File: src/rtl/ps2_host_tx.sv
// PS/2 host-to-device transmitter: inhibit, request-to-send, 11-bit frame, ACK.
// Lines are open-drain; ps2c_oe/ps2d_oe = 1 pulls the line low.
module ps2_host_tx #(
  parameter int INHIBIT_CYCLES = 10000,
  parameter int RTS_CYCLES     = 200,
  parameter int TIMEOUT_CYCLES = 2000000,
  parameter int FILTER_LEN     = 8
) (
  input  logic       Reloj,
  input  logic       RST,
  input  logic       ps2c_in,
  input  logic       ps2d_in,
  output logic       ps2c_oe,
  output logic       ps2d_oe,
  input  logic       WR,
  input  logic [7:0] DIN,
  output logic       BUSY,
  output logic       DONE,
  output logic       ERR
);

  localparam int CMAX_IR =
    (INHIBIT_CYCLES > RTS_CYCLES) ? INHIBIT_CYCLES : RTS_CYCLES;
  localparam int CMAX =
    (TIMEOUT_CYCLES > CMAX_IR) ? TIMEOUT_CYCLES : CMAX_IR;
  localparam int CW = $clog2(CMAX + 1);

  typedef logic [CW-1:0] cnt_t;

  localparam cnt_t INH_LAST = cnt_t'(INHIBIT_CYCLES - 1);
  localparam cnt_t RTS_LAST = cnt_t'(RTS_CYCLES - 1);
  localparam cnt_t TMO_LAST = cnt_t'(TIMEOUT_CYCLES - 1);

  typedef enum logic [2:0] {
    S_IDLE,
    S_INHIBIT,
    S_RTS,
    S_DATA,
    S_ACK,
    S_WAIT
  } state_t;

  state_t          state_q, state_d;
  cnt_t            cnt_q, cnt_d;
  logic [9:0]      frame_q, frame_d;
  logic [3:0]      bit_q, bit_d;
  logic            dout_q, dout_d;
  logic            done_q, done_d;
  logic            err_q, err_d;

  logic [1:0]            csync_q;
  logic [1:0]            dsync_q;
  logic [FILTER_LEN-1:0] filt_q;
  logic                  lvl_q, lvl_d;
  logic                  fall;
  logic                  dat_s;
  logic                  abort;

  // Two-flop synchronisers ahead of the clock glitch filter.
  always_ff @(posedge Reloj or posedge RST) begin
    if (RST) begin
      csync_q <= '0;
      dsync_q <= '0;
      filt_q  <= '0;
      lvl_q   <= 1'b0;
    end else begin
      csync_q <= {csync_q[0], ps2c_in};
      dsync_q <= {dsync_q[0], ps2d_in};
      filt_q  <= {filt_q[FILTER_LEN-2:0], csync_q[1]};
      lvl_q   <= lvl_d;
    end
  end

  always_comb begin
    lvl_d = lvl_q;
    if (&filt_q)
      lvl_d = 1'b1;
    else if (~|filt_q)
      lvl_d = 1'b0;
  end

  assign fall  = lvl_q & ~lvl_d;
  assign dat_s = dsync_q[1];

  always_ff @(posedge Reloj or posedge RST) begin
    if (RST) begin
      state_q <= S_IDLE;
      cnt_q   <= '0;
      frame_q <= '0;
      bit_q   <= '0;
      dout_q  <= 1'b0;
      done_q  <= 1'b0;
      err_q   <= 1'b0;
    end else begin
      state_q <= state_d;
      cnt_q   <= cnt_d;
      frame_q <= frame_d;
      bit_q   <= bit_d;
      dout_q  <= dout_d;
      done_q  <= done_d;
      err_q   <= err_d;
    end
  end

  always_comb begin
    state_d = state_q;
    cnt_d   = cnt_q;
    frame_d = frame_q;
    bit_d   = bit_q;
    dout_d  = dout_q;
    done_d  = 1'b0;
    err_d   = 1'b0;
    abort   = 1'b0;

    unique case (state_q)
      S_IDLE: begin
        dout_d = 1'b0;
        if (WR) begin
          state_d = S_INHIBIT;
          cnt_d   = '0;
          frame_d = {1'b1, ~^DIN, DIN};
        end
      end

      S_INHIBIT: begin
        if (cnt_q == INH_LAST) begin
          state_d = S_RTS;
          cnt_d   = '0;
          dout_d  = 1'b1;
        end else begin
          cnt_d = cnt_q + cnt_t'(1);
        end
      end

      S_RTS: begin
        if (cnt_q == RTS_LAST) begin
          state_d = S_DATA;
          cnt_d   = '0;
          bit_d   = '0;
        end else begin
          cnt_d = cnt_q + cnt_t'(1);
        end
      end

      S_DATA: begin
        if (fall) begin
          dout_d  = ~frame_q[0];
          frame_d = {1'b0, frame_q[9:1]};
          bit_d   = bit_q + 4'd1;
          cnt_d   = '0;
          if (bit_q == 4'd9)
            state_d = S_ACK;
        end else if (cnt_q >= TMO_LAST) begin
          abort = 1'b1;
        end else begin
          cnt_d = cnt_q + cnt_t'(1);
        end
      end

      S_ACK: begin
        dout_d = 1'b0;
        if (fall) begin
          cnt_d = '0;
          if (dat_s) begin
            err_d   = 1'b1;
            state_d = S_IDLE;
          end else begin
            state_d = S_WAIT;
          end
        end else if (cnt_q >= TMO_LAST) begin
          abort = 1'b1;
        end else begin
          cnt_d = cnt_q + cnt_t'(1);
        end
      end

      S_WAIT: begin
        if (lvl_q && dat_s) begin
          done_d  = 1'b1;
          state_d = S_IDLE;
        end else if (fall) begin
          cnt_d = '0;
        end else if (cnt_q >= TMO_LAST) begin
          abort = 1'b1;
        end else begin
          cnt_d = cnt_q + cnt_t'(1);
        end
      end

      default: begin
        state_d = S_IDLE;
        dout_d  = 1'b0;
      end
    endcase

    // Device went silent: free the bus and report.
    if (abort) begin
      state_d = S_IDLE;
      dout_d  = 1'b0;
      cnt_d   = '0;
      err_d   = 1'b1;
    end
  end

  assign ps2c_oe = (state_q == S_INHIBIT) || (state_q == S_RTS);
  assign ps2d_oe = dout_q;
  assign BUSY    = (state_q != S_IDLE);
  assign DONE    = done_q;
  assign ERR     = err_q;

endmodule

File: config.mk
export PLATFORM = asap7
export DESIGN_NAME = ps2_host_tx
export DESIGN_NICKNAME = d
export VERILOG_FILES = /design/src/rtl/ps2_host_tx.sv
export SDC_FILE = /design/constraint.sdc
export NUM_CORES = 1
export LEC_CHECK = 0
export BUFFER_PORTS_ARGS = -buffer_cell BUFx2_ASAP7_75t_R
export CORE_AREA = 1.5 1.5 10.6 19.8
export CORNER = TC
export DETAILED_ROUTE_END_ITERATION = 7
export DIE_AREA = 0 0 12.1 21.3
export PLACE_DENSITY_LB_ADDON = 0.15
export SLEW_MARGIN = 20
export SYNTH_ARGS = -nofsm -noshare
export SYNTH_HDL_FRONTEND = slang
export SYNTH_SLANG_ARGS = --single-unit
File: constraint.sdc
# times in ps, capacitances in fF
create_clock -name Reloj -period 820 [get_ports Reloj]
set_clock_uncertainty 15 [all_clocks]
set_input_delay 123 -clock Reloj [delete_from_list [all_inputs] [get_ports Reloj]]
set_output_delay 123 -clock Reloj [all_outputs]
set_load 1 [all_outputs]
File: asap7_excerpts/config.mk
# From asap7/config.mk (excerpt)
# The design's config.mk overrides what is set with ?=.
export DONT_USE_CELLS          = *x1p*_ASAP7* *xp*_ASAP7*
export DONT_USE_CELLS          += SDF* ICG*
export PLACE_DENSITY ?= 0.60
export MIN_ROUTING_LAYER       ?= M2
export MIN_CLK_ROUTING_LAYER   ?= M4
export MAX_ROUTING_LAYER       ?= M7
File: asap7_excerpts/tech.lef
# From asap7/lef/asap7_tech_1x_201209.lef (excerpt)
LAYER M2
  TYPE ROUTING ;
  DIRECTION HORIZONTAL ;
  WIDTH 0.018 ;
  PITCH 0.045 0.036 ;
END M2
LAYER M3
  TYPE ROUTING ;
  DIRECTION VERTICAL ;
  PITCH 0.036 ;
  WIDTH 0.018 ;
END M3
LAYER M4
  TYPE ROUTING ;
  DIRECTION HORIZONTAL ;
  PITCH 0.048 ;
  WIDTH 0.024 ;
END M4
LAYER M5
  TYPE ROUTING ;
  DIRECTION VERTICAL ;
  PITCH 0.048 ;
  WIDTH 0.024 ;
END M5
LAYER M6
  TYPE ROUTING ;
  DIRECTION HORIZONTAL ;
  PITCH 0.064 ;
  WIDTH 0.032 ;
END M6
LAYER M7
  TYPE ROUTING ;
  DIRECTION VERTICAL ;
  PITCH 0.064 ;
  WIDTH 0.032 ;
  TYPE ROUTING ;
  DIRECTION VERTICAL ;
END M7
# From asap7/lef/asap7sc7p5t_28_R_1x_220121a.lef (excerpt)
SITE asap7sc7p5t
  CLASS CORE ;
  SIZE 0.054 BY 0.270 ;
END asap7sc7p5t
File: asap7_excerpts/setRC.tcl
# From asap7/setRC.tcl (excerpt)
# Resistance in kohm and capacitance in fF, per um of wire. Final timing uses extracted values instead.
set_layer_rc -layer M2 -resistance 4.62311E-02 -capacitance 1.84542E-01
set_layer_rc -layer M3 -resistance 3.63251E-02 -capacitance 1.53955E-01
set_layer_rc -layer M4 -resistance 2.03083E-02 -capacitance 1.89434E-01
set_layer_rc -layer M5 -resistance 1.93005E-02 -capacitance 1.71593E-01
set_layer_rc -layer M6 -resistance 1.18619E-02 -capacitance 1.76146E-01
set_layer_rc -layer M7 -resistance 1.25311E-02 -capacitance 1.47030E-01
set_wire_rc -signal -resistance 3.23151E-02 -capacitance 1.73323E-01
set_wire_rc -clock -resistance 5.13971E-02 -capacitance 1.44549E-01
File: asap7_excerpts/cells.lib
/* An excerpt, not the whole library; the values are those that the flow read. It holds, for a
   selection of cell families, the type with the most total area after synthesis. Some cells of the
   worst setup path after synthesis are included. Delay tables are given for some arcs of that path,
   cut to the rows and columns near its slews and loads. Of an arc's conditions, only those that set
   its delay on the path are kept. Units and nominal conditions, the same in each file, are given
   once. Other cells, attributes and tables are omitted. */
/* asap7/lib/NLDM/asap7sc7p5t_INVBUF_RVT_TT_nldm_220122.lib.gz */
library (asap7sc7p5t_INVBUF_RVT_TT_nldm_211120) {
  delay_model : table_lookup;
  capacitive_load_unit (1,ff);
  leakage_power_unit : "1pW";
  time_unit : "1ps";
  voltage_unit : "1V";
  input_threshold_pct_fall : 50;
  input_threshold_pct_rise : 50;
  nom_temperature : 25;
  nom_voltage : 0.7;
  output_threshold_pct_fall : 50;
  output_threshold_pct_rise : 50;
  slew_lower_threshold_pct_fall : 10;
  slew_lower_threshold_pct_rise : 10;
  slew_upper_threshold_pct_fall : 90;
  slew_upper_threshold_pct_rise : 90;
  operating_conditions (PVT_0P7V_25C) {
    process : 1;
    temperature : 25;
    voltage : 0.7;
  }
  lu_table_template (delay_template_7x7_x1) {
    variable_1 : input_net_transition;
    variable_2 : total_output_net_capacitance;
  }
  cell (BUFx6f_ASAP7_75t_R) {
    area : 0.1458;
    pin (Y) {
      direction : output;
      function : "A";
      timing () {
        related_pin : "A";
        timing_sense : positive_unate;
        timing_type : combinational;
        cell_fall (delay_template_7x7_x1) {
          index_1 ("20, 40");
          index_2 ("5.76, 11.52");
          values ( \
            "23.4789, 27.2467", \
            "29.6023, 33.501" \
          );
        }
      }
    }
    pin (A) {
      direction : input;
      capacitance : 1.20287;
    }
  }
  cell (INVx1_ASAP7_75t_R) {
    area : 0.04374;
    leakage_power () {
      value : 51.1588;
    }
    pin (Y) {
      direction : output;
      function : "!A";
    }
    pin (A) {
      direction : input;
      capacitance : 0.619928;
    }
  }
}
/* asap7/lib/NLDM/asap7sc7p5t_SEQ_RVT_TT_nldm_220123.lib */
library (asap7sc7p5t_SEQ_RVT_TT_nldm_220123) {
  lu_table_template (delay_template_7x7) {
    variable_1 : input_net_transition;
    variable_2 : total_output_net_capacitance;
  }
  cell (DFFASRHQNx1_ASAP7_75t_R) {
    area : 0.37908;
    leakage_power () {
      value : 288.555;
    }
    pin (QN) {
      direction : output;
      function : "IQN";
      timing () {
        related_pin : "CLK";
        timing_sense : non_unate;
        timing_type : rising_edge;
        cell_fall (delay_template_7x7) {
          index_1 ("5, 10, 20");
          index_2 ("0.72, 1.44");
          values ( \
            "52.3163, 58.133", \
            "54.0278, 59.8579", \
            "57.3852, 63.2169" \
          );
        }
      }
    }
    pin (CLK) {
      direction : input;
      capacitance : 0.462899;
    }
    pin (D) {
      direction : input;
      capacitance : 0.561679;
    }
    pin (RESETN) {
      direction : input;
      capacitance : 0.73979;
    }
    pin (SETN) {
      direction : input;
      capacitance : 1.07945;
    }
    ff (IQN,IQNN) {
      clear : "!SETN";
      clocked_on : "CLK";
      next_state : "!D";
      preset : "!RESETN";
    }
  }
}
/* asap7/lib/NLDM/asap7sc7p5t_SIMPLE_RVT_TT_nldm_211120.lib.gz */
library (asap7sc7p5t_SIMPLE_RVT_TT_nldm_211120) {
  lu_table_template (delay_template_7x7_x1) {
    variable_1 : input_net_transition;
    variable_2 : total_output_net_capacitance;
  }
  cell (AND2x4_ASAP7_75t_R) {
    area : 0.1458;
    pin (Y) {
      direction : output;
      function : "(A * B)";
      timing () {
        related_pin : "B";
        timing_sense : positive_unate;
        timing_type : combinational;
        cell_rise (delay_template_7x7_x1) {
          index_1 ("10, 20");
          index_2 ("2.88, 5.76");
          values ( \
            "20.1789, 23.7591", \
            "23.3771, 26.9482" \
          );
        }
      }
    }
    pin (A) {
      direction : input;
      capacitance : 1.02282;
    }
    pin (B) {
      direction : input;
      capacitance : 0.986417;
    }
  }
  cell (AND3x1_ASAP7_75t_R) {
    area : 0.08748;
    leakage_power () {
      value : 100.76;
    }
    pin (Y) {
      direction : output;
      function : "(A * B * C)";
    }
    pin (A) {
      direction : input;
      capacitance : 0.589755;
    }
    pin (B) {
      direction : input;
      capacitance : 0.553015;
    }
    pin (C) {
      direction : input;
      capacitance : 0.55229;
    }
  }
  cell (NAND2x1_ASAP7_75t_R) {
    area : 0.08748;
    leakage_power () {
      value : 91.2355;
    }
    pin (Y) {
      direction : output;
      function : "(!A) + (!B)";
    }
    pin (A) {
      direction : input;
      capacitance : 0.990183;
    }
    pin (B) {
      direction : input;
      capacitance : 0.990331;
    }
  }
  cell (OR4x1_ASAP7_75t_R) {
    area : 0.10206;
    pin (Y) {
      direction : output;
      function : "(A) + (B) + (C) + (D)";
      timing () {
        related_pin : "D";
        timing_sense : positive_unate;
        timing_type : combinational;
        cell_fall (delay_template_7x7_x1) {
          index_1 ("10, 20, 40");
          index_2 ("0.72, 1.44, 2.88");
          values ( \
            "37.6846, 41.7428, 48.3407", \
            "39.549, 43.6281, 50.2253", \
            "42.9612, 47.0284, 53.5922" \
          );
        }
      }
    }
    pin (A) {
      direction : input;
      capacitance : 0.596175;
    }
    pin (B) {
      direction : input;
      capacitance : 0.551855;
    }
    pin (C) {
      direction : input;
      capacitance : 0.547777;
    }
    pin (D) {
      direction : input;
      capacitance : 0.567232;
    }
  }
  cell (OR4x2_ASAP7_75t_R) {
    area : 0.11664;
    pin (Y) {
      direction : output;
      function : "(A) + (B) + (C) + (D)";
      timing () {
        related_pin : "D";
        timing_sense : positive_unate;
        timing_type : combinational;
        cell_fall (delay_template_7x7_x1) {
          index_1 ("20, 40");
          index_2 ("2.88, 5.76, 11.52");
          values ( \
            "53.0483, 60.4721, 72.4576", \
            "56.423, 63.8221, 75.8434" \
          );
        }
      }
    }
    pin (A) {
      direction : input;
      capacitance : 0.594252;
    }
    pin (B) {
      direction : input;
      capacitance : 0.551577;
    }
    pin (C) {
      direction : input;
      capacitance : 0.548324;
    }
    pin (D) {
      direction : input;
      capacitance : 0.565738;
    }
  }
  cell (OR5x1_ASAP7_75t_R) {
    area : 0.11664;
    pin (Y) {
      direction : output;
      function : "(A) + (B) + (C) + (D) + (E)";
      timing () {
        related_pin : "E";
        timing_sense : positive_unate;
        timing_type : combinational;
        cell_fall (delay_template_7x7_x1) {
          index_1 ("20, 40");
          index_2 ("0.72, 1.44, 2.88");
          values ( \
            "48.4148, 52.9409, 60.2208", \
            "51.6454, 56.1852, 63.4548" \
          );
        }
      }
    }
    pin (A) {
      direction : input;
      capacitance : 0.516661;
    }
    pin (B) {
      direction : input;
      capacitance : 0.469667;
    }
    pin (C) {
      direction : input;
      capacitance : 0.468006;
    }
    pin (D) {
      direction : input;
      capacitance : 0.468636;
    }
    pin (E) {
      direction : input;
      capacitance : 0.505944;
    }
  }
  cell (XNOR2x2_ASAP7_75t_R) {
    area : 0.16038;
    leakage_power () {
      value : 236.537;
    }
    pin (Y) {
      direction : output;
      function : "(A * B) + (!A * !B)";
    }
    pin (A) {
      direction : input;
      capacitance : 0.972655;
    }
    pin (B) {
      direction : input;
      capacitance : 0.940348;
    }
  }
  cell (XOR2x2_ASAP7_75t_R) {
    area : 0.16038;
    pin (Y) {
      direction : output;
      function : "(A * !B) + (!A * B)";
      timing () {
        related_pin : "B";
        timing_sense : negative_unate;
        timing_type : combinational;
        when : "A";
        cell_rise (delay_template_7x7_x1) {
          index_1 ("10, 20");
          index_2 ("1.44, 2.88");
          values ( \
            "34.2749, 38.0655", \
            "37.7394, 41.5295" \
          );
        }
      }
    }
    pin (A) {
      direction : input;
      capacitance : 0.920837;
    }
    pin (B) {
      direction : input;
      capacitance : 0.972031;
    }
  }
}
## Cells and area after synthesis, for the excerpt's cell types

Instances and area:

| library cell | number | area (sq um) |
|---|---|---|
| DFFASRHQNx1 | 54 | 20.470 |
| AND3x1 | 22 | 1.925 |
| XNOR2x2 | 12 | 1.925 |
| NAND2x1 | 21 | 1.837 |
| INVx1 | 38 | 1.662 |
| XOR2x2 | 5 | 0.802 |
| AND2x4 | 5 | 0.729 |
| OR4x1 | 7 | 0.714 |
| OR5x1 | 6 | 0.700 |
| BUFx6f | 2 | 0.292 |
| OR4x2 | 1 | 0.117 |
| other types (28) | 140 | 15.367 |
| all cells | 313 | 46.539 |

## Worst setup path after synthesis, arc by arc

Ideal clock, no wire load.

- Path type: register to register
- Launch clock arrival: 0.0 ps

Arcs:

| library cell | timing arc | edge in and out | slew at the input (ps) | fanout | load capacitance (fF) | cell delay (ps) |
|---|---|---|---|---|---|---|
| DFFASRHQNx1 | CLK -> QN | rise -> fall | 0.0 | 1 | 1.20 | 54.5 |
| BUFx6f | A -> Y | fall -> fall | 25.6 | 8 | 6.17 | 25.5 |
| OR4x1 | C -> Y | fall -> fall | 12.1 | 3 | 1.58 | 42.2 |
| OR5x1 | E -> Y | fall -> fall | 20.1 | 3 | 2.04 | 56.0 |
| OR4x2 | D -> Y | fall -> fall | 26.1 | 5 | 3.58 | 55.9 |
| OR4x1 | D -> Y | fall -> fall | 25.1 | 1 | 0.96 | 41.8 |
| XOR2x2 | B -> Y | fall -> rise | 16.2 | 1 | 0.99 | 35.2 |
| AND2x4 | B -> Y | rise -> rise | 11.1 | 1 | 0.56 | 17.6 |

- Data arrival time: 328.6 ps
- Data required time: 786.5 ps
- Path slack: 457.9 ps

==> metrics <==
outcome=complete, no violations; relative slew slack=a little over two fifths; Initial DRT Pass Iterations=4; hold buffer count at CTS=0; share of the synthesized area in the top cell type=44.0%; CP Max Fanout=22; Vias=2981; # Post-CTS Setup Buffers=0; ys async rst share=100%; H-tree lvl count=2; FMAX=2050 MHz; sequential area share after synthesis=a little over two fifths; final core occ=32.7%; HP Class=flop to flop; setup violators final=0; flops & latches, synth=54; clock slew seen by the registers of the worst setup and hold paths=30 ps; Final GP Congestion=0.523; Distinct cells, synth=39; Final Critical Period=around 500 ps; drt drc=0; maximum vdd drop=1500 uV; hpwl dp=670 um; Ports=18; fin crit share=59.4%; Final Hold Fails=0; Crit Path Class=flop to flop; Leak=35.7 nW; RSZ-0062 raised after global routing=false; full die area=258 um^2; Die W=12.1 um; # Max-Cap Violations=0; vias in the first global route=roughly 2.8k; crit start category=flop; placed cell area=52.4 um^2; clock tree buffer depth=2; clock latency on the worst-skew pair=61 ps; Yosys top cell by area=DFFASRHQNx1; Avg Cell Area, Syn=0.149 um^2; starting density of the core=between 20 and 30%; CTS resizes=0; Port Buffers=17; std cell rows=67; antenna viol nets, final=0; setup TNS=0 ps; DR WL/cell=1.78 um; Top FF cell, synth=DFFASRHQNx1; DRT iter0 DRCs=112; all-layer global routing usage=4.41%; Slew @ Worst Pin=180 ps; Final Cell Area=~54 um^2; Num CTS Buffers=5; Post-Route WL=906 um; layout cell share with drive strength beyond 1=24.8%; DR vias/cell=5.86; first-pass GRT wire length=1.46 mm; CTS tree=built; Layout Cells excl Fill=509; worst endpoint required time=about 860 ps; GRT Residual Overflow=0; power density over cell area=4640 mW/mm^2; YS warnings=1; Worst EP arrival=between 500 and 600 ps; placed insts=500; pin count of the biggest net entering global routing=55; Die Height=21.3 um; cell area after synthesis=46.5 um^2; Core ar.=164 um^2; Syn Inst Count=~310; Clock Tree Root=BUFx4; largest cells by area after synthesis=DFFASRHQNx1 (44%), AND3x1 (4.1%), XNOR2x2 (4.1%), NAND2x1 (3.9%), INVx1 (3.6%); Nets=388; Antenna diodes=0; Syn-to-layout area delta=15.2%; total clock sinks=54; max-slew violations=0; Worst setup EP type=flop
[state kept, by name, indices dropped and copies added (netlist names)]
| register | flops |
|---|---|
| dsync_q | 2 |
| ps2d_oe | 1 |
| ERR | 1 |
| cnt_q | 21 |
| csync_q | 2 |
| DONE | 1 |
| filt_q | 8 |
| bit_q | 4 |
| lvl_q | 1 |
| frame_q | 10 |
| state_q | 3 |
[Yosys cell counts, types with 2 or more instances]
cell type	n
BUFx2	10
AO21x1	13
OR4x1	7
OAI21x1	8
AND3x1	22
XOR2x2	5
AND2x2	7
NOR3x1	2
AOI211x1	2
NAND3x1	2
AO31x2	2
NOR2x1	6
AND2x4	5
BUFx6f	2
OR5x1	6
AOI21x1	14
XNOR2x2	12
OA31x2	2
DFFASRHQNx1	54
BUFx3	3
OA21x2	7
OR2x2	7
OR3x1	16
AO22x1	2
AND5x1	6
OA211x2	13
AND4x1	9
INVx1	38
NAND2x1	21
[layout by cell type, fill, tap and decap left out, types with 7 or more instances in the layout]
master	count
OAI21x1	8
OR4x1	7
XNOR2x2	12
NAND2x1	21
OR2x2	7
BUFx2	18
AOI21x1	14
DFFASRHQNx1	54
OA211x2	13
OA21x2	7
AO21x1	13
OR3x1	16
TIEHIx1	54
AND4x1	9
AND3x1	22
INVx1	37
AND2x2	7
[cells by family after synthesis]
logic type | Yosys count | share of synthesized area [%]
buffers and inverters | 55 | 7.14
and+or+nand+nor | 120 | 25.8
DFF | 54 | 44.0
AOI/OAI and AO/OA | 66 | 17.1
other | 1 | 0.0940
xor gates and xnor gates | 17 | 5.86
[stage by stage]
step,power (W),hold slack [ps],worst slack [ps]
2_1_floorplan,0.000205,31.6,458
3_3_place_gp,0.000212,31.7,350
3_5_place_dp,0.000213,32.4,342
4_1_cts,0.000251,30.5,335
5_1_grt,0.000260,30.4,319
6_report,0.000249,30.2,333
[path summary, 6_finish.rpt]
path	startpoint	end	slack (ps)	depth (start not counted)
setup / recovery	state_q[2]	cnt_q[15]	333	6
hold / removal	csync_q[0]	csync_q[1]	30	1
setup reg to reg	state_q[2]	cnt_q[15]	333	6
hold reg to reg	csync_q[0]	csync_q[1]	30	1
max in group asynchronous	RST	frame_q[5]	666	3
min in group asynchronous	RST	csync_q[0]	54	2
[critical path, stage by stage (launching register included)]
cell and delay, ps:
DFFASRHQNx1 123, INVx1 48, OR3x1 99, AO21x1 52
OA33x2 52, OR2x6 39, OA211x2 45
[report_power, final]
| group | internal (W) | switching, W | leakage, nW |
|---|---|---|---|
| Sequential | 0.0000754 | 0.0000193 | 8.72 |
| Combinational | 0.0000549 | 0.0000617 | 26.2 |
| Clock | 0.0000130 | 0.0000243 | 0.767 |
[layer usage]
metal / global-route usage (%) / routed length [um]
M5: 1.53 / 22
M2: 8.02 / 308
M4: 0.975 / 34
M3: 10.6 / 540
M7: 0 / 0
M6: 0 / 0
[final cells by class]
cell class	instances	area (um^2)
fill	817	111
timing repair buffer	19	1.82
sequential	54	20.5
clock inverter	1	0.0875
multi-input combinational	203	22.7
inverter	38	1.68
clock buffer	6	0.583
tie	54	2.36
tap	134	3.91
Power figures use the tool's default switching activity.
